File: config.mk
export PLATFORM = ihp-sg13g2
export DESIGN_NAME = mem_arbiter
export DESIGN_NICKNAME = d
export VERILOG_FILES = /design/src/rtl/mem_arb_pkg.sv /design/src/rtl/mem_watchdog.sv /design/src/rtl/mem_arbiter.sv
export SDC_FILE = /design/constraint.sdc
export NUM_CORES = 1
export LEC_CHECK = 0
export ABC_AREA = 1
export BUFFER_PORTS_ARGS = -buffer_cell sg13g2_buf_2
export CAP_MARGIN = 20
export CORE_MARGIN = 30
export CORE_UTILIZATION = 56
export CTS_CLUSTER_DIAMETER = 200
export CTS_CLUSTER_SIZE = 8
export DETAILED_ROUTE_END_ITERATION = 6
export GPL_TIMING_DRIVEN = 0
export PLACE_DENSITY = 0.94
export SYNTH_ARGS = -nofsm -noshare
export SYNTH_HDL_FRONTEND = slang
export SYNTH_HIERARCHICAL = 1
export SYNTH_SLANG_ARGS = --single-unit
File: constraint.sdc
create_clock -name clk -period 1.7 [get_ports clk]
set_input_delay 0.085 -clock clk [delete_from_list [all_inputs] [get_ports clk]]
set_output_delay 0.085 -clock clk [all_outputs]
set_load 0.01 [all_outputs]
File: src/rtl/mem_arb_pkg.sv
// rtl/mem_arb_pkg.sv - shared widths, FSM state and owner encodings for mem_arbiter
package mem_arb_pkg;

    localparam int AW = 16;
    localparam int DW = 16;

    typedef enum logic [1:0] {
        IDLE  = 2'd0,
        ISSUE = 2'd1,
        WAIT  = 2'd2,
        RESP  = 2'd3
    } state_t;

    typedef enum logic {
        OWN_F = 1'b0,
        OWN_D = 1'b1
    } owner_t;

endpackage

File: src/rtl/mem_watchdog.sv
// rtl/mem_watchdog.sv - 8-bit memory response watchdog with clear and enable
module mem_watchdog #(
    parameter int TIMEOUT = 255
) (
    input  logic clk,
    input  logic rst,
    input  logic clr,
    input  logic en,
    output logic expired
);

    localparam logic [8:0] LIMIT = 9'(TIMEOUT);

    logic [7:0] cnt;

    always_ff @(posedge clk or negedge rst) begin
        if (!rst) begin
            cnt <= '0;
        end else if (clr) begin
            cnt <= '0;
        end else if (en && cnt != 8'hFF) begin
            cnt <= cnt + 8'd1;
        end
    end

    // High in the enabled cycle whose increment brings the count to TIMEOUT.
    assign expired = en && (({1'b0, cnt} + 9'd1) == LIMIT);

endmodule

File: src/rtl/mem_arbiter.sv
// rtl/mem_arbiter.sv - fetch/data arbiter for the shared 16-bit memory port
module mem_arbiter
    import mem_arb_pkg::*;
#(
    parameter int MAX_DATA_RUN = 4,
    parameter int TIMEOUT      = 255
) (
    input  logic          clk,
    input  logic          rst,
    input  logic          f_req,
    input  logic [AW-1:0] f_addr,
    output logic          f_done,
    output logic [DW-1:0] f_rdata,
    output logic          f_err,
    input  logic          d_req,
    input  logic          d_wr,
    input  logic [AW-1:0] d_addr,
    input  logic [DW-1:0] d_wdata,
    output logic          d_done,
    output logic [DW-1:0] d_rdata,
    output logic          d_err,
    output logic          mem_en,
    output logic          mem_wr,
    output logic [AW-1:0] mem_addr,
    output logic [DW-1:0] mem_wdata,
    input  logic [DW-1:0] mem_rdata,
    input  logic          mem_done,
    output logic          mem_abort,
    output logic          busy
);

    localparam logic [3:0] MAX_RUN = 4'(MAX_DATA_RUN);

    state_t        state, next_state;
    logic [3:0]    run;
    owner_t        owner_q, owner_n;
    logic [AW-1:0] addr_q, addr_n;
    logic          wr_q, wr_n;
    logic [DW-1:0] wdata_q, wdata_n;
    logic          grant_d, grant_f, in_mem, wd_expired;

    logic          f_done_n, f_err_n, d_done_n, d_err_n;
    logic          mem_en_n, mem_wr_n, mem_abort_n, busy_n, rsp_err;
    logic [DW-1:0] f_rdata_n, d_rdata_n, mem_wdata_n, rsp_rdata;
    logic [AW-1:0] mem_addr_n;

    assign in_mem = (state == ISSUE) || (state == WAIT);

    mem_watchdog #(.TIMEOUT(TIMEOUT)) u_watchdog (
        .clk     (clk),
        .rst     (rst),
        .clr     (!in_mem),
        .en      (in_mem),
        .expired (wd_expired)
    );

    // Grant choice and the operands it selects; only IDLE may replace the held operands.
    always_comb begin
        grant_d = d_req && (!f_req || (run < MAX_RUN));
        grant_f = f_req && !grant_d;
        owner_n = owner_q;
        addr_n  = addr_q;
        wr_n    = wr_q;
        wdata_n = wdata_q;
        if (state == IDLE) begin
            owner_n = grant_d ? OWN_D : OWN_F;
            addr_n  = grant_d ? d_addr : f_addr;
            wr_n    = grant_d && d_wr;
            wdata_n = (grant_d && d_wr) ? d_wdata : '0;
        end
    end

    always_ff @(posedge clk or negedge rst) begin
        if (!rst) begin
            state <= IDLE;
        end else begin
            state <= next_state;
        end
    end

    always_comb begin
        next_state = state;
        case (state)
            IDLE:    if (f_req || d_req) next_state = addr_n[0] ? RESP : ISSUE;
            ISSUE:   next_state = WAIT;
            WAIT:    if (mem_abort || mem_done) next_state = RESP;
            RESP:    next_state = IDLE;
            default: next_state = IDLE;
        endcase
    end

    // Next values of the registered outputs, derived from the coming state.
    always_comb begin
        mem_en_n    = 1'b0;
        mem_wr_n    = 1'b0;
        mem_addr_n  = '0;
        mem_wdata_n = '0;
        rsp_rdata   = '0;
        rsp_err     = 1'b0;
        f_done_n    = 1'b0;
        f_rdata_n   = '0;
        f_err_n     = 1'b0;
        d_done_n    = 1'b0;
        d_rdata_n   = '0;
        d_err_n     = 1'b0;
        busy_n      = (next_state != IDLE);
        mem_abort_n = (state == WAIT) && !mem_abort && !mem_done && wd_expired;
        if (next_state == ISSUE) begin
            mem_en_n = 1'b1;
            mem_wr_n = wr_n;
        end
        if (next_state == ISSUE || next_state == WAIT) begin
            mem_addr_n  = addr_n;
            mem_wdata_n = wdata_n;
        end
        if (next_state == RESP) begin
            // From IDLE only a misaligned grant reaches RESP; after an abort any mem_done is stale.
            if (state == IDLE || mem_abort) begin
                rsp_err = 1'b1;
            end else if (!wr_q) begin
                rsp_rdata = mem_rdata;
            end
            if (owner_n == OWN_F) begin
                f_done_n  = 1'b1;
                f_rdata_n = rsp_rdata;
                f_err_n   = rsp_err;
            end else begin
                d_done_n  = 1'b1;
                d_rdata_n = rsp_rdata;
                d_err_n   = rsp_err;
            end
        end
    end

    always_ff @(posedge clk or negedge rst) begin
        if (!rst) begin
            run     <= '0;
            owner_q <= OWN_F;
            addr_q  <= '0;
            wr_q    <= 1'b0;
            wdata_q <= '0;
        end else begin
            owner_q <= owner_n;
            addr_q  <= addr_n;
            wr_q    <= wr_n;
            wdata_q <= wdata_n;
            if (state == IDLE) begin
                if (grant_d) begin
                    if (run != 4'hF) run <= run + 4'd1;
                end else if (grant_f) begin
                    run <= '0;
                end
            end
        end
    end

    always_ff @(posedge clk or negedge rst) begin
        if (!rst) begin
            f_done    <= 1'b0;
            f_rdata   <= '0;
            f_err     <= 1'b0;
            d_done    <= 1'b0;
            d_rdata   <= '0;
            d_err     <= 1'b0;
            mem_en    <= 1'b0;
            mem_wr    <= 1'b0;
            mem_addr  <= '0;
            mem_wdata <= '0;
            mem_abort <= 1'b0;
            busy      <= 1'b0;
        end else begin
            f_done    <= f_done_n;
            f_rdata   <= f_rdata_n;
            f_err     <= f_err_n;
            d_done    <= d_done_n;
            d_rdata   <= d_rdata_n;
            d_err     <= d_err_n;
            mem_en    <= mem_en_n;
            mem_wr    <= mem_wr_n;
            mem_addr  <= mem_addr_n;
            mem_wdata <= mem_wdata_n;
            mem_abort <= mem_abort_n;
            busy      <= busy_n;
        end
    end

endmodule
File: ihp-sg13g2_excerpts/config.mk
# From ihp-sg13g2/config.mk (excerpt)
# The design's config.mk overrides what is set with ?=.
export DONT_USE_CELLS += \
sg13g2_lgcp_1 \
sg13g2_sighold \
sg13g2_slgcp_1 \
sg13g2_dfrbp_2
export IO_PLACER_V ?= Metal2
export IO_PLACER_H ?= Metal3
export MIN_ROUTING_LAYER    ?= Metal2
export MAX_ROUTING_LAYER    ?= Metal5
File: ihp-sg13g2_excerpts/tech.lef
# From ihp-sg13g2/lef/sg13g2_tech.lef (excerpt)
LAYER Metal2
  TYPE ROUTING ;
  DIRECTION VERTICAL ;
  PITCH 0.48 ;
  WIDTH 0.20 ;
END Metal2
LAYER Metal3
  TYPE ROUTING ;
  DIRECTION HORIZONTAL ;
  PITCH 0.42 ;
  WIDTH 0.20 ;
END Metal3
LAYER Metal4
  TYPE ROUTING ;
  DIRECTION VERTICAL ;
  PITCH 0.48 ;
  WIDTH 0.20 ;
END Metal4
LAYER Metal5
  TYPE ROUTING ;
  DIRECTION HORIZONTAL ;
  PITCH 0.42 ;
  WIDTH 0.20 ;
END Metal5
# From ihp-sg13g2/lef/sg13g2_stdcell.lef (excerpt)
SITE CoreSite
  CLASS CORE ;
  SIZE 0.48 BY 3.78 ;
END CoreSite
File: ihp-sg13g2_excerpts/setRC.tcl
# From ihp-sg13g2/setRC.tcl (excerpt)
# kohm/um and pF/um, for estimates until the routed wires are extracted.
set_layer_rc -layer Metal2 -resistance 2.53519E-03 -capacitance 1.69121E-04
set_layer_rc -layer Metal3 -resistance 1.54329E-03 -capacitance 1.82832E-04
set_layer_rc -layer Metal4 -resistance 6.31424E-04 -capacitance 1.66454E-04
set_layer_rc -layer Metal5 -resistance 6.84051E-04 -capacitance 8.57431E-05
set_wire_rc -signal -resistance 2.07259E-03 -capacitance 1.73072E-04
set_wire_rc -clock -resistance 2.48603E-03 -capacitance 1.44812E-04
File: ihp-sg13g2_excerpts/cells.lib
/* Excerpt of the cell library that the flow read, with its values unchanged. It holds, for a
   selection of cell families, the type with the most instances after synthesis (run 1). Some cells
   of the worst setup path after layout (run 1) are included. Delay tables are given for some arcs
   of that path, cut to the rows and columns near its slews and loads. Of an arc's conditions, only
   those that set its delay on the path are kept. The other tables are samples, cut to their first
   index points. Other cells, attributes and tables are omitted. */
/* ihp-sg13g2/lib/sg13g2_stdcell_typ_1p20V_25C.lib */
library (sg13g2_stdcell_typ_1p20V_25C) {
  delay_model : table_lookup;
  capacitive_load_unit (1,pf);
  leakage_power_unit : "1pW";
  time_unit : "1ns";
  voltage_unit : "1V";
  nom_temperature : 25;
  nom_voltage : 1.2;
  operating_conditions (sg13g2_stdcell_typ_1p20V_25C) {
    process : 1;
    temperature : 25;
    voltage : 1.2;
  }
  power_lut_template (POWER_7x7ds1) {
    variable_1 : input_transition_time;
    variable_2 : total_output_net_capacitance;
  }
  lu_table_template (TIMING_DELAY_7x7ds1) {
    variable_1 : input_net_transition;
    variable_2 : total_output_net_capacitance;
  }
  power_lut_template (passive_POWER_7x1ds1) {
    variable_1 : input_transition_time;
  }
  cell (sg13g2_buf_1) {
    area : 7.2576;
    pin (X) {
      direction : "output";
      function : "A";
      timing () {
        related_pin : "A";
        timing_sense : positive_unate;
        timing_type : combinational;
        cell_rise (TIMING_DELAY_7x7ds1) {
          index_1 ("0.0186, 0.0966, 0.174, 0.3294");
          index_2 ("0.0234, 0.039, 0.0648");
          values ( \
            "0.115315, 0.158891, 0.230819", \
            "0.149228, 0.192875, 0.26469", \
            "0.170779, 0.214343, 0.286279", \
            "0.202704, 0.246186, 0.317797" \
          );
        }
      }
    }
    pin (A) {
      direction : "input";
      capacitance : 0.00226339;
    }
  }
  cell (sg13g2_dfrbpq_1) {
    area : 48.9888;
    cell_leakage_power : 510.516;
    pin (Q) {
      direction : "output";
      function : "IQ";
    }
    pin (CLK) {
      direction : "input";
      capacitance : 0.00276968;
      internal_power () {
        rise_power (passive_POWER_7x1ds1) {
          index_1 ("0.0186, 0.0966, 0.174");
          values ( \
            "0.0110468, 0.0106605, 0.0106869" \
          );
        }
      }
    }
    pin (D) {
      direction : "input";
      capacitance : 0.00141962;
    }
    pin (RESET_B) {
      direction : "input";
      capacitance : 0.00508666;
    }
    ff (IQ,IQN) {
      clear : "RESET_B'";
      clocked_on : "CLK";
      next_state : "D";
    }
  }
  cell (sg13g2_inv_1) {
    area : 5.4432;
    cell_leakage_power : 63.0032;
    pin (Y) {
      direction : "output";
      function : "!(A)";
    }
    pin (A) {
      direction : "input";
      capacitance : 0.00286745;
    }
  }
  cell (sg13g2_nand2_1) {
    area : 7.2576;
    cell_leakage_power : 81.2456;
    pin (Y) {
      direction : "output";
      function : "!(A*B)";
      timing () {
        related_pin : "A";
        timing_sense : negative_unate;
        timing_type : combinational;
        cell_fall (TIMING_DELAY_7x7ds1) {
          index_1 ("0.0966, 0.174, 0.3294");
          index_2 ("0.001, 0.0234");
          values ( \
            "0.0529312, 0.165599", \
            "0.0657727, 0.201198", \
            "0.083334, 0.257155" \
          );
        }
      }
      internal_power () {
        related_pin : "B";
        rise_power (POWER_7x7ds1) {
          index_1 ("0.0186, 0.0966, 0.174");
          index_2 ("0.001, 0.0234, 0.039");
          values ( \
            "0.00191815, 0.00206323, 0.00203896", \
            "0.00176814, 0.00192937, 0.00193448", \
            "0.00188254, 0.00186873, 0.00190522" \
          );
        }
      }
    }
    pin (A) {
      direction : "input";
      capacitance : 0.00288593;
    }
    pin (B) {
      direction : "input";
      capacitance : 0.00297812;
    }
  }
  cell (sg13g2_nor2_1) {
    area : 7.2576;
    cell_leakage_power : 82.9235;
    pin (Y) {
      direction : "output";
      function : "!(A+B)";
    }
    pin (A) {
      direction : "input";
      capacitance : 0.00304068;
    }
    pin (B) {
      direction : "input";
      capacitance : 0.00291906;
    }
  }
  cell (sg13g2_nor2b_1) {
    area : 9.072;
    pin (Y) {
      direction : "output";
      function : "!(A+!B_N)";
      timing () {
        related_pin : "B_N";
        timing_sense : positive_unate;
        timing_type : combinational;
        cell_rise (TIMING_DELAY_7x7ds1) {
          index_1 ("0.0966, 0.174, 0.3294, 0.6408");
          index_2 ("0.001, 0.0234");
          values ( \
            "0.105429, 0.236985", \
            "0.126989, 0.258726", \
            "0.15766, 0.290193", \
            "0.199678, 0.335331" \
          );
        }
      }
    }
    pin (A) {
      direction : "input";
      capacitance : 0.00292348;
    }
    pin (B_N) {
      direction : "input";
      capacitance : 0.00226593;
    }
  }
  cell (sg13g2_o21ai_1) {
    area : 9.072;
    pin (Y) {
      direction : "output";
      function : "!((A1+A2)*B1)";
      timing () {
        related_pin : "B1";
        timing_sense : negative_unate;
        timing_type : combinational;
        when : "(!A1 * A2)";
        cell_rise (TIMING_DELAY_7x7ds1) {
          index_1 ("0.0966, 0.174");
          index_2 ("0.001, 0.0234, 0.039");
          values ( \
            "0.049992, 0.147256, 0.200681", \
            "0.0625123, 0.18345, 0.241251" \
          );
        }
      }
    }
    pin (A1) {
      direction : "input";
      capacitance : 0.00337155;
    }
    pin (A2) {
      direction : "input";
      capacitance : 0.0033406;
    }
    pin (B1) {
      direction : "input";
      capacitance : 0.00320963;
    }
  }
}
## Yosys cells after proc, flatten, opt, wreduce, memory -nomap -nowiden

Index checks and enable logic that the tools add are counted.

| word-level totals | value |
|---|---|
| bits in registers | 120 |
| bits in latches | 0 |
| bits in writable memories | 0 |
| bits in read-only memories | 0 |
| input bits | 70 |
| output and inout port bits | 72 |
| memories | 0 |

| operators by class | value |
|---|---|
| add/subtract/negate cells | 3 |
| $mul | 0 |
| div/mod/pow operators | 0 |
| magnitude comparators | 1 |
| eq/ne operators | 11 |
| shifts and indexed selects | 0 |
| muxes and demuxes | 35 |
| bitwise gates (word level) | 0 |
| reductions and logical operators | 22 |

Operator list:

| cell | number |
|---|---|
| 16-bit two-way mux | 12 |
| 8-bit two-way mux | 2 |
| 1-bit two-way mux | 14 |
| 4-bit two-way mux | 3 |
| 8-bit by 1-bit adder with 9-bit output, second input constant | 1 |
| 9-bit by 8-bit == test with 1-bit output, second input constant | 1 |
| 8-bit by 1-bit adder with 8-bit output, second input constant | 1 |
| 2-bit == test, second input constant | 4 |
| 1-bit logical AND | 8 |
| 8-bit inequality test, second input constant | 1 |
| 2-bit one-hot mux with 4 select lines | 1 |
| 1-bit logical OR | 6 |
| 2-bit two-way mux | 3 |
| 4-bit by 1-bit adder with 4-bit output, second input constant | 1 |
| 2-bit by 1-bit == test with 1-bit output, second input constant | 2 |
| 1-bit logical NOT | 4 |
| 4-bit by 3-bit less-than comparator with 1-bit output, second input constant | 1 |
| 2-bit by 1-bit inequality test with 1-bit output, second input constant | 2 |
| 4-bit inequality test, second input constant | 1 |
| 2-bit nonzero test | 2 |
| 3-bit AND reduction | 1 |
| 2-bit logical NOT | 1 |

## Longest topological paths before layout

Gate-level depths: netlist (run 1).

| logic depth | value |
|---|---|
| depth in word-level cells | 11 |
| mapped depth | 11 |
| depth with buffers taken out | 10 |

## By module

The synthesis (run 1) kept the hierarchy.

By module, submodules not included:

| module | times used | cells an instance | area each (um^2) | seq. area each (um^2) |
|---|---|---|---|---|
| mem_arbiter | 1 | 376 | 7618.1 | 5486.7 |
| mem_watchdog | 1 | 62 | 856.4 | 391.9 |

## Least setup slack after synthesis (run 1)

OpenSTA, ideal clock, no wires.

| path | value |
|---|---|
| path type | reg2reg |
| start point | register run[3] |
| end point | register d_rdata[10] |
| arrival time | 1.002 ns |
| required time | 1.579 ns |
| path slack | 0.577 ns |
| cell stages (with the launch flop) | 12 |
| period minus slack after synthesis | 1.123 ns |
| path through | dfrbpq_1 nor2_2 nor2b_1 nor2_2 inv_4 nand2b_1 nand3_1 nand2_2 nand3_1 buf_4 buf_4 nor2_1 |

| between the ends | value |
|---|---|
| longest elaborated chain between the ends | 10 |

RTL lines:

| element | line | text |
|---|---|---|
| start, declared | mem_arbiter.sv:35 | `logic [3:0] run;` |
| start signal, assigned | mem_arbiter.sv:149 | `if (run != 4'hF) run <= run + 4'd1;` |
| 4-bit by 3-bit less-than comparator with 1-bit output | mem_arbiter.sv:59 | `grant_d = d_req && (!f_req \|\| (run < MAX_RUN));` |
| 1-bit logical OR | mem_arbiter.sv:59 |  |
| 1-bit logical AND | mem_arbiter.sv:59 |  |
| 16-bit two-way mux | mem_arbiter.sv:67 | `addr_n = grant_d ? d_addr : f_addr;` |
| 16-bit two-way mux | mem_arbiter.sv:65 | `if (state == IDLE) begin` |
| 2-bit two-way mux (2 in series) | mem_arbiter.sv:84 | `IDLE: if (f_req \|\| d_req) next_state = addr_n[0] ? RESP : ISSUE;` |
| 2-bit one-hot mux with 4 select lines | mem_arbiter.sv:83 | `case (state)` |
| named net next_state[1] | mem_arbiter.sv:34 | `state_t state, next_state;` |
| 2-bit == test | mem_arbiter.sv:116 | `if (next_state == RESP) begin` |
| 16-bit two-way mux | mem_arbiter.sv:116 |  |
| named net d_rdata_n[10] | mem_arbiter.sv:44 | `logic [DW-1:0] f_rdata_n, d_rdata_n, mem_wdata_n, rsp_rdata;` |
| end signal, assigned | mem_arbiter.sv:176 | `d_rdata <= d_rdata_n;` |
| end, declared | mem_arbiter.sv:20 | `output logic [DW-1:0] d_rdata,` |

The timed path passes the listed nets, and every way through them passes these cells.
A chain may end at the register's enable or synchronous reset.

## Worst setup path in the final report (run 1)

| path | value |
|---|---|
| start point | register state[1] |
| end point | register mem_wdata[5] |

RTL lines:

| element | line | text |
|---|---|---|
| start, declared | mem_arbiter.sv:34 |  |
| start signal, assigned | mem_arbiter.sv:77 | `state <= next_state;` |
| 2-bit logical NOT | mem_arbiter.sv:65 |  |
| 16-bit two-way mux | mem_arbiter.sv:65 |  |
| named net wdata_n[5] | mem_arbiter.sv:39 | `logic [DW-1:0] wdata_q, wdata_n;` |
| 16-bit two-way mux | mem_arbiter.sv:112 | `if (next_state == ISSUE \|\| next_state == WAIT) begin` |
| named net mem_wdata_n[5] | mem_arbiter.sv:44 |  |
| end signal, assigned | mem_arbiter.sv:181 | `mem_wdata <= mem_wdata_n;` |
| end, declared | mem_arbiter.sv:25 | `output logic [DW-1:0] mem_wdata,` |

The timed path passes the listed nets, and every way through them passes these cells.

## Use of the excerpt's cells after synthesis (run 1)

Cells by type:

| cell | number | area (um^2) |
|---|---|---|
| dfrbpq_1 | 120 | 5878.7 |
| nand2_1 | 67 | 486.3 |
| inv_1 | 50 | 272.2 |
| nor2_1 | 45 | 326.6 |
| nor2b_1 | 38 | 344.7 |
| o21ai_1 | 21 | 190.5 |
| buf_1 | 8 | 58.1 |
| other types (16) | 89 | 917.5 |
| all cells | 438 | 8474.5 |

## Slew, load and delay along the final worst setup path (run 1)

Extracted parasitics: loads include the wires, and delays are computed at the effective capacitance, not at the whole load.

| launch | value |
|---|---|
| path type | reg2reg |
| launch clock arrival | 0.4267 ns |

Arc by arc:

| cell | arc | edges | input wire delay (ns) | input transition (ns) | load (pF) | cell delay (ns) |
|---|---|---|---|---|---|---|
| dfrbpq_1 | CLK -> Q | rise -> rise | 0.0000 | 0.0418 | 0.0214 | 0.2269 |
| nor2_2 | B -> Y | rise -> fall | 0.0004 | 0.0942 | 0.0177 | 0.0735 |
| inv_1 | A -> Y | fall -> rise | 0.0002 | 0.0504 | 0.0218 | 0.0968 |
| buf_1 | A -> X | rise -> rise | 0.0003 | 0.0993 | 0.0301 | 0.1682 |
| buf_2 | A -> X | rise -> rise | 0.0008 | 0.1287 | 0.0395 | 0.1636 |
| buf_1 | A -> X | rise -> rise | 0.0006 | 0.0908 | 0.0235 | 0.1466 |
| buf_1 | A -> X | rise -> rise | 0.0003 | 0.1021 | 0.0504 | 0.2253 |
| nand2_1 | A -> Y | rise -> fall | 0.0017 | 0.2101 | 0.0111 | 0.1351 |
| o21ai_1 | B1 -> Y | fall -> rise | 0.0003 | 0.1049 | 0.0179 | 0.1264 |
| nor2b_1 | B_N -> Y | rise -> rise | 0.0006 | 0.2050 | 0.0146 | 0.2128 |

| at the end point | value |
|---|---|
| arrival time | 2.0076 ns |
| required time | 1.9852 ns |
| path slack | -0.0225 ns |

==> results of run 1 <==
[registers in the layout, indices dropped and copies added (netlist names), 2 cells and up]
register        cells
mem_addr           16
d_rdata            16
run                 4
state               2
f_rdata            16
mem_wdata          16
u_watchdog/cnt      8
wdata_q            16
addr_q             16
[critical path: stages, from the launching register on]
cell and delay, ns:
dfrbpq_1 0.23, nor2_2 0.07, inv_1 0.10, buf_1 0.17, buf_2 0.16, buf_1 0.15
buf_1 0.23, nand2_1 0.14, o21ai_1 0.13, nor2b_1 0.21
[per-stage QoR]
step / setup slack, ns / power [mW] / std cells / area, sq um / utilization [%]
floorplan: 0.577 / 6.72 / 438 / 8480 / -
global placement: 0.0272 / 7.54 / 579 / 9750 / 65.9
detailed placement: -0.104 / 7.85 / 619 / 10000 / 67.8
CTS: 0.0225 / 10.4 / 745 / 12100 / 81.6
global route: -0.0692 / 11.4 / 757 / 12200 / 82.5
finish: -0.0225 / 11.2 / 757 / 12200 / 82.5
[area by class of cell]
cell class              instances  area (sq um)  area share, %
plain buffers                  17           167           1.37
repair buffers                262          2830           23.1
flip-flops and latches        120          5880           48.1
clock inverters                 8          43.5          0.357
inverters                      51           283           2.32
clock buffers                  49           856           7.01
multi-input cells             250          2160           17.7
[report_power, final]
group          total, mW  internal, mW  switching (mW)
Combinational       3.24          1.18            2.06
Clock               2.44          1.41            1.03
Sequential          5.47          5.16           0.305
Total               11.2          7.76            3.39
[cell usage in the layout, fill, tap and decap left out]
cell | netlist | final
a21oi_1 | 22 | 22
nor3_1 | 4 | 4
nand2b_1 | 3 | 3
nand4_1 | 8 | 8
nand3_1 | 13 | 13
buf_1 | 8 | 50
inv_4 | 1 | 1
nand2_1 | 67 | 66
buf_4 | 5 | 41
dlygate4sd3_1 | 0 | 68
inv_1 | 50 | 58
nor3_2 | 1 | 1
o21ai_1 | 21 | 21
nor2b_1 | 38 | 37
a22oi_1 | 15 | 15
nand2_2 | 4 | 5
xnor2_1 | 1 | 1
dfrbpq_1 | 120 | 120
nor2_2 | 4 | 5
nor2b_2 | 0 | 1
nor2_1 | 45 | 44
xor2_1 | 2 | 2
and2_1 | 1 | 1
buf_2 | 4 | 152
buf_8 | 0 | 17
nor4_1 | 1 | 1
[cells by family after synthesis]
group	after synthesis	share of synthesized area, %
xor gates and xnor gates	3	0.514
and+or+nand+nor	189	18.3
AOI/OAI and AO/OA	58	6.52
buffers and inverters	68	5.31
DFF	120	69.4
[routing by layer]
metal	up-vias	share of wire [%]	global-route usage, %
Metal5	-	1.2	0
Metal4	45	16	1.45
Metal3	564	38	15.8
Metal2	2528	46	30.1
Metal1	2122	-	-
[worst paths after layout]
kind	startpoint	to	slack, ns
max	state[1]	mem_wdata[5]	-0.02
min	rst	u_watchdog/cnt[5]	0.02
max reg2reg	state[1]	mem_wdata[5]	-0.02
min reg2reg	run[1]	run[1]	0.32
max in group asynchronous	rst	wdata_q[13]	1.04
min in group clk	f_req	run[3]	0.05
[repair_timing]
action | CTS | global route
hold buffers | 68 | 0
resized for setup | 3 | 13
endpoints found under the hold margin | 96 | 0
pin swaps | 1 | 4
setup buffers | 1 | 12
endpoints found under the setup margin | 28 | 48
==> results.sh, run 1 <==
export IMPL_port_buffers=141
export IMPL_die_y_microns=183
export IMPL_slew_limit_headroom_pct=79.1
export IMPL_wl_metal2_mm=14.6
export IMPL_die_x_microns=183
export IMPL_cts_tree="built"
export IMPL_grt_total_usage_pct=11.4
export IMPL_synthTopCellsByArea="dfrbpq_1 69%, nand2_1 5.7%, nor2b_1 4.1%, nor2_1 3.9%, inv_1 3.2%"
export IMPL_drc_errors=0
export IMPL_clock_latency_ns=0.44
export IMPL_initial_core_util_pct=57.2
export IMPL_period_needed_ns=1.72
export IMPL_dp_hpwl_mm=16.2
export IMPL_syn_num_nets=508
export IMPL_drtIter0Drc=653
export IMPL_setup_violations=2
export IMPL_power_density_mw_per_mm2=913
export IMPL_wl_metal4_mm=5.01
export IMPL_yosysWarnings=4
export IMPL_numCtsBuffers=49
export IMPL_finalMaxSlewViolations=0
export IMPL_hp_class="primary input to asynchronous set/reset pin"
export IMPL_grt_max_degree=17
export IMPL_die_area_sq_mm=0.0335
export IMPL_pin_count=142
export IMPL_grt_ovfl_total=0
export IMPL_clkTransAtPathRegs_ns=0.05
export IMPL_htree_levels=5
export IMPL_drive_above_1_share_pct=29.5
export IMPL_fillers=409
export IMPL_num_rows=32
export IMPL_grt_pass1_wl_mm=40.9
export IMPL_clk_path_buf_depth=3
export IMPL_synth_largest_area_cell="dfrbpq_1"
export IMPL_syn_area_sq_mm=0.00848
export IMPL_wl_per_cell_microns=42.3
export IMPL_setup_ws_ns=-0.0225
export IMPL_final_nets=821
export IMPL_vias=5259
export IMPL_routed_wl_metal3_mm=12.0
export IMPL_wl_mm=32.0
export IMPL_syn_to_final_growth_pct=44.1
export IMPL_tightest_slew_ns=0.525
export IMPL_netlist_instances=438
export IMPL_status="finished, violations left"
export IMPL_gp_congestion=0.604
export IMPL_grt_pass1_vias=4670
export IMPL_tap_cells=0
export IMPL_crit_path_end_kind="register"
export IMPL_violations="max-fanout violations, negative setup slack"
export IMPL_coreArea_sq_mm=0.0148
export IMPL_netlist_area_leader_share_pct=69.4
export IMPL_antenna_found_initial=0
export IMPL_r2r_worst_path_cells=9
export IMPL_crit_required_ns=1.99
export IMPL_viasPerCell=6.95
export IMPL_n_antenna_cell=0
export IMPL_cap_violations=0
export IMPL_yosysMostFrequentCell="dfrbpq_1"
export IMPL_clock_root_buffer="buf_4"
export IMPL_ys_ff_latch=120
export IMPL_hold_viol=0
export IMPL_clock_sinks=120
export IMPL_ant_nets=0
export IMPL_avgSynthCellArea_sq_um=19.3
export IMPL_skew_ns=0.0207
export IMPL_fin_hold_ws_ns=0.0182
export IMPL_path_class="register to register"
export IMPL_fin_tns_setup_ns=-0.0297
export IMPL_worst_path_max_fanout=8
export IMPL_ys_flop_type="dfrbpq_1"
export IMPL_startpoint_type="register"
export IMPL_synth_cell_types=23
export IMPL_worstPathArrival_ns=2.01
export IMPL_fmax_mhz=581
export IMPL_timing_final_crit_share_pct=101
export IMPL_ir_drop_mv=11.9
export IMPL_ys_seq_area_share_pct=69.4
export IMPL_firstDrtPassIters=5
export IMPL_leakagePower_nw=294
export IMPL_synth_common_cells="120 x dfrbpq_1, 67 x nand2_1, 50 x inv_1"
export IMPL_drv_fanout=1
Note: power is estimated with default switching activity, not from simulation.
==> inputs of run 2 (changes only) <==
==> constraint.sdc (replaced) <==
create_clock -name clk -period 1.7 [get_ports clk]
set_input_delay 0.17 -clock clk [delete_from_list [all_inputs] [get_ports clk]]
set_output_delay 0.17 -clock clk [all_outputs]
set_load 0.01 [all_outputs]
==> results.sh, run 2 (synthesis results as in run 1) <==
export IMPL_status="finished, violations left"
export IMPL_initial_core_util_pct=57.2
export IMPL_switching_share_pct=28.7
export IMPL_placed_cells=619
export IMPL_gp_congestion=0.604
export IMPL_tightest_slew_ns=0.509
export IMPL_die_x_microns=183
export IMPL_power_frac_clock_pct=22.0
export IMPL_whs_path_depth=3
export IMPL_ir_drop_mv=22.7
export IMPL_startpoint_type="register"
export IMPL_clock_root_buffer="buf_4"
export IMPL_post_place_ws_ns=-0.122
export IMPL_dpl_instance_area_sq_mm=0.0100
export IMPL_r2r_worst_path_cells=9
export IMPL_gr_usage_metal3_pct=14.6
export IMPL_power_frac_seq_pct=50.8
export IMPL_final_common_cell="buf_2"
export IMPL_p_switching_mw=3.08
export IMPL_skew_ns=0.0131
export IMPL_power_density_mw_per_mm2=904
export IMPL_mostFrequentLayoutCells="151 x buf_2, 120 x dfrbpq_1, 66 x nand2_1"
export IMPL_top_usage_layer="Metal2"
export IMPL_syn_to_final_growth_pct=40.1
export IMPL_num_rows=32
export IMPL_final_nets=801
export IMPL_crit_required_ns=2.00
export IMPL_crit_top_cell="buf_1"
export IMPL_grt_max_degree=17
export IMPL_path_cells="nor2_2 -> inv_1 -> buf_1 -> buf_1 -> buf_1 -> buf_2 -> a21oi_1 -> a22oi_1 -> nor2b_1"
export IMPL_antenna_found_initial=0
export IMPL_port_buffers=141
export IMPL_tap_cells=0
export IMPL_viasPerCell=6.59
export IMPL_n_antenna_cell=0
export IMPL_drive_above_1_share_pct=29.4
export IMPL_hold_viol=0
export IMPL_drc_errors=0
export IMPL_drv_fanout=1
export IMPL_grt_use_metal4_pct=1.16
export IMPL_grt_pass1_wl_mm=38.4
export IMPL_fillers=439
export IMPL_metal2_usage_pct=28.3
export IMPL_cts_tree="built"
export IMPL_cap_violations=0
export IMPL_firstDrtPassIters=5
export IMPL_worst_path_max_fanout=8
export IMPL_coreArea_sq_mm=0.0148
export IMPL_wl_mm=28.5
export IMPL_grt_total_usage_pct=10.6
export IMPL_drtIter0Drc=343
export IMPL_worstReg2RegStart="state[0]"
export IMPL_slowest_stage="dfrbpq_1"
export IMPL_finalMaxSlewViolations=0
export IMPL_clk_path_buf_depth=3
export IMPL_timing_final_crit_share_pct=100
export IMPL_numCtsBuffers=49
export IMPL_grt_pass1_vias=4452
export IMPL_die_y_microns=183
export IMPL_cpPeakStageDelay_ns=0.22
export IMPL_dp_hpwl_mm=16.2
export IMPL_crit_path_end_kind="register"
export IMPL_violations="max-fanout violations, negative setup slack"
export IMPL_die_area_sq_mm=0.0335
export IMPL_fin_tns_setup_ns=-0.00589
export IMPL_clock_latency_ns=0.44
export IMPL_finalPower_mw=10.7
export IMPL_period_needed_ns=1.71
export IMPL_slew_limit_headroom_pct=79.7
export IMPL_combPwrFrac_pct=27.2
export IMPL_path_class="register to register"
export IMPL_worstHoldStart="d_addr[15]"
export IMPL_fmax_mhz=586
export IMPL_clock_sinks=120
export IMPL_cp_startpoint="state[0]"
export IMPL_clkTransAtPathRegs_ns=0.05
export IMPL_leakagePower_nw=307
export IMPL_hp_class="primary input to register"
export IMPL_setup_ws_ns=-0.00589
export IMPL_worstPathArrival_ns=2.01
export IMPL_grt_ovfl_total=0
export IMPL_wl_per_cell_microns=38.7
export IMPL_setup_violations=1
export IMPL_instances_no_fill=737
export IMPL_ant_nets=0
export IMPL_fin_area_sq_mm=0.0119
export IMPL_vias=4859
export IMPL_internal_power_mw=7.66
export IMPL_pin_count=142
export IMPL_htree_levels=5
[run 2: routing by layer]
metal / part of all wire, % / routed length [microns] / vias up
Metal1: - / - / 2092
Metal5: 0.21 / 61 / -
Metal3: 40 / 11300 / 407
Metal2: 49 / 13900 / 2351
Metal4: 12 / 3310 / 9
[run 2: final timing paths]
path,endpoint,slack (ns)
max in group asynchronous,wdata_q[13],0.92
hold reg to reg,run[1],0.31
hold / removal,addr_q[15],0.03
min in group asynchronous,u_watchdog/cnt[5],0.11
setup / recovery,mem_addr[12],-0.006
setup reg to reg,mem_addr[12],-0.006
[run 2: final cells by class]
class                   count  area, sq um  share of cell area (%)
repair buffers            242         2490                    21.0
clock inverters             8         43.5                   0.367
clock buffers              49          856                    7.21
plain buffers              17          167                    1.41
multi-input cells         250         2150                    18.1
inverters                  51          283                    2.38
flip-flops and latches    120         5880                    49.5
[run 2: power groups by stage]
| stage | Clock (mW) | Sequential (mW) | Combinational [mW] |
|---|---|---|---|
| 3_5_place_dp | 0 | 5.40 | 2.44 |
| 3_3_place_gp | 0 | 5.38 | 2.16 |
| 6_report | 2.36 | 5.45 | 2.92 |
| 2_1_floorplan | 0 | 5.46 | 1.26 |
| 4_1_cts | 2.25 | 5.39 | 2.64 |
| 5_1_grt | 2.47 | 5.49 | 3.10 |
[run 2: metrics by stage]
stage / utilization, % / hold slack [ns]
after floorplan: - / 0.264
after global placement: 65.9 / 0.273
after detailed placement: 67.8 / 0.286
after CTS: 79.5 / 0.00321
after global routing: 80.2 / -0.00439
final: 80.2 / 0.0251
[run 2: repair_timing]
action	CTS	global route
setup endpoints to repair	28	37
endpoints found under the hold margin	62	1
hold buffers	49	1
pin swaps	1	4
gates resized for setup	3	7
setup buffers	1	10
[run 2: worst max-delay path, delay by kind of cell, from the launching register on]
kind / cells / cell delay (ns)
and+or+nand+nor: 2 / 0.23
buffers and inverters: 5 / 0.83
AOI/OAI and AO/OA: 2 / 0.30
DFF: 1 / 0.22
==> inputs of run 3 (changes only) <==
--- a/config.mk
+++ b/config.mk
@@ -9,12 +9,12 @@
 export BUFFER_PORTS_ARGS = -buffer_cell sg13g2_buf_2
 export CAP_MARGIN = 20
 export CORE_MARGIN = 30
-export CORE_UTILIZATION = 56
+export CORE_UTILIZATION = 47
 export CTS_CLUSTER_DIAMETER = 200
 export CTS_CLUSTER_SIZE = 8
 export DETAILED_ROUTE_END_ITERATION = 6
 export GPL_TIMING_DRIVEN = 0
-export PLACE_DENSITY = 0.94
+export PLACE_DENSITY = 0.85
 export SYNTH_ARGS = -nofsm -noshare
 export SYNTH_HDL_FRONTEND = slang
 export SYNTH_HIERARCHICAL = 1
==> constraint.sdc (replaced) <==
create_clock -name clk -period 1.5 [get_ports clk]
set_input_delay 0.15 -clock clk [delete_from_list [all_inputs] [get_ports clk]]
set_output_delay 0.15 -clock clk [all_outputs]
set_load 0.01 [all_outputs]
==> results.sh, run 3 (synthesis results as in run 1) <==
export IMPL_status="finished, violations left"
export IMPL_violations="max-fanout violations"
export IMPL_num_rows=35
export IMPL_setup_violations=0
export IMPL_antenna_found_initial=0
export IMPL_grt_pass1_vias=4376
export IMPL_period_needed_ns=1.42
export IMPL_timing_final_crit_share_pct=94.4
export IMPL_final_common_cell="buf_2"
export IMPL_clock_latency_ns=0.43
export IMPL_grt_total_usage_pct=8.20
export IMPL_clk_path_buf_depth=3
export IMPL_ir_drop_mv=16.2
export IMPL_grt_max_degree=17
export IMPL_fin_area_sq_mm=0.0122
export IMPL_post_place_ws_ns=-0.329
export IMPL_drc_errors=0
export IMPL_vias=4292
export IMPL_coreArea_sq_mm=0.0177
export IMPL_crit_path_end_kind="register"
export IMPL_power_density_mw_per_mm2=973
export IMPL_slew_limit_headroom_pct=85.6
export IMPL_worst_path_max_fanout=8
export IMPL_clkTransAtPathRegs_ns=0.04
export IMPL_finalMaxSlewViolations=0
export IMPL_wl_mm=23.5
export IMPL_htree_levels=5
export IMPL_die_area_sq_mm=0.0377
export IMPL_tightest_slew_ns=0.361
export IMPL_numCtsBuffers=49
export IMPL_pin_count=142
export IMPL_die_x_microns=194
export IMPL_worstPathArrival_ns=1.71
export IMPL_drv_fanout=1
export IMPL_viasPerCell=5.66
export IMPL_instances_no_fill=758
export IMPL_power_frac_clock_pct=21.8
export IMPL_port_buffers=141
export IMPL_final_nets=822
export IMPL_power_frac_seq_pct=51.4
export IMPL_grt_pass1_wl_mm=33.5
export IMPL_n_antenna_cell=0
export IMPL_grt_ovfl_total=0
export IMPL_dpl_instance_area_sq_mm=0.0100
export IMPL_dp_hpwl_mm=15.8
export IMPL_die_y_microns=194
export IMPL_placed_cells=619
export IMPL_crit_required_ns=1.79
export IMPL_gp_congestion=0.612
export IMPL_skew_ns=0.0153
export IMPL_path_class="register to register"
export IMPL_startpoint_type="register"
export IMPL_ant_nets=0
export IMPL_drtIter0Drc=258
export IMPL_hp_class="primary input to register"
export IMPL_setup_ws_ns=0.0842
export IMPL_fin_tns_setup_ns=0
export IMPL_drive_above_1_share_pct=29.9
export IMPL_hold_viol=0
export IMPL_syn_to_final_growth_pct=43.7
export IMPL_switching_share_pct=25.7
export IMPL_clock_root_buffer="buf_4"
export IMPL_mostFrequentLayoutCells="152 x buf_2, 118 x dfrbpq_1, 66 x nand2_1"
export IMPL_clock_sinks=120
export IMPL_combPwrFrac_pct=26.7
export IMPL_rrSetupSlack_ns=0.08
export IMPL_cts_tree="built"
export IMPL_finalPower_mw=11.9
export IMPL_initial_core_util_pct=47.8
export IMPL_wl_per_cell_microns=31.0
export IMPL_cap_violations=0
export IMPL_firstDrtPassIters=4
export IMPL_fmax_mhz=706
export IMPL_internal_power_mw=8.81
export IMPL_tap_cells=0
export IMPL_p_switching_mw=3.05
export IMPL_leakagePower_nw=455
-- run 3: cell count changes in the layout (fill, tap and decap cells not counted) --
cell / delta
dlygate4sd3_1: +12
buf_2: +1
nor3_1: -1
buf_4: +4
dfrbpq_2: +2
nor2b_1: -1
nor2b_2: +1
dfrbpq_1: -2
nor2_1: -1
nor2_2: +1
nor3_2: +1
buf_1: +4
-- run 3: path summary, 6_finish.rpt --
| check | startpoint | end | depth (start not counted) |
|---|---|---|---|
| min in group asynchronous | rst | u_watchdog/cnt[7] | 2 |
| worst min-delay path | d_wr | wdata_q[15] | 4 |
| worst max-delay path | run[3] | mem_addr[12] | 14 |
| worst min register to register | run[1] | run[1] | 2 |
| max in group asynchronous | rst | f_rdata[12] | 5 |
| worst max register to register | run[3] | mem_addr[12] | 14 |
-- run 3: area by class of cell --
type	instances	area, sq um
Clock inverter	8	43.5
Multi-Input combinational cell	250	2160
Clock buffer	49	856
Buffer	17	167
Inverter	51	283
Sequential cell	120	5880
Timing Repair Buffer	263	2790
Fill cell	750	5540
-- run 3: timing repair --
item	CTS	global route
setup buffers	1	19
resized for setup	13	11
pin swaps	2	4
hold endpoints to repair	80	0
hold buffers	62	0
endpoints found under the setup margin	66	56
-- run 3: power groups by stage --
stage          clock [mW]  sequential (mW)  combinational, mW
4_1_cts              2.57             6.08               2.95
2_1_floorplan           0             6.19               1.42
6_report             2.59             6.10               3.17
3_5_place_dp            0             6.12               2.77
5_1_grt              2.77             6.14               3.46
3_3_place_gp            0             6.09               2.49
-- run 3: stage by stage --
step | util (%) | hold WS (ns)
floorplan | - | 0.247
global placement | 55.1 | 0.274
detailed placement | 56.7 | 0.288
CTS | 67.8 | 0.00656
global route | 68.8 | 0.0195
finish | 68.8 | 0.0302
-- run 3: critical path, cell delays in order (launching register included) --
cell and delay (ns):
dfrbpq_2 0.20, nor2_2 0.04, nor2b_2 0.06, nor2_2 0.05, buf_8 0.08, inv_4 0.05, nand2b_1 0.09, nand3_1 0.06
nand2_2 0.09, buf_1 0.08, nand2_1 0.04, nand2_2 0.09, buf_2 0.11, buf_2 0.14, nor2b_1 0.10
-- run 3: per-layer routing --
| layer | share of wire, % | vias up | global-route usage (%) | wire, microns |
|---|---|---|---|---|
| Metal2 | 54 | 2003 | 21.5 | 12700 |
| Metal4 | 3.4 | 2 | 0.0600 | 798 |
| Metal3 | 42 | 151 | 12.2 | 9960 |
| Metal1 | - | 2136 | - | - |
| Metal5 | 0.051 | - | 0 | 12 |
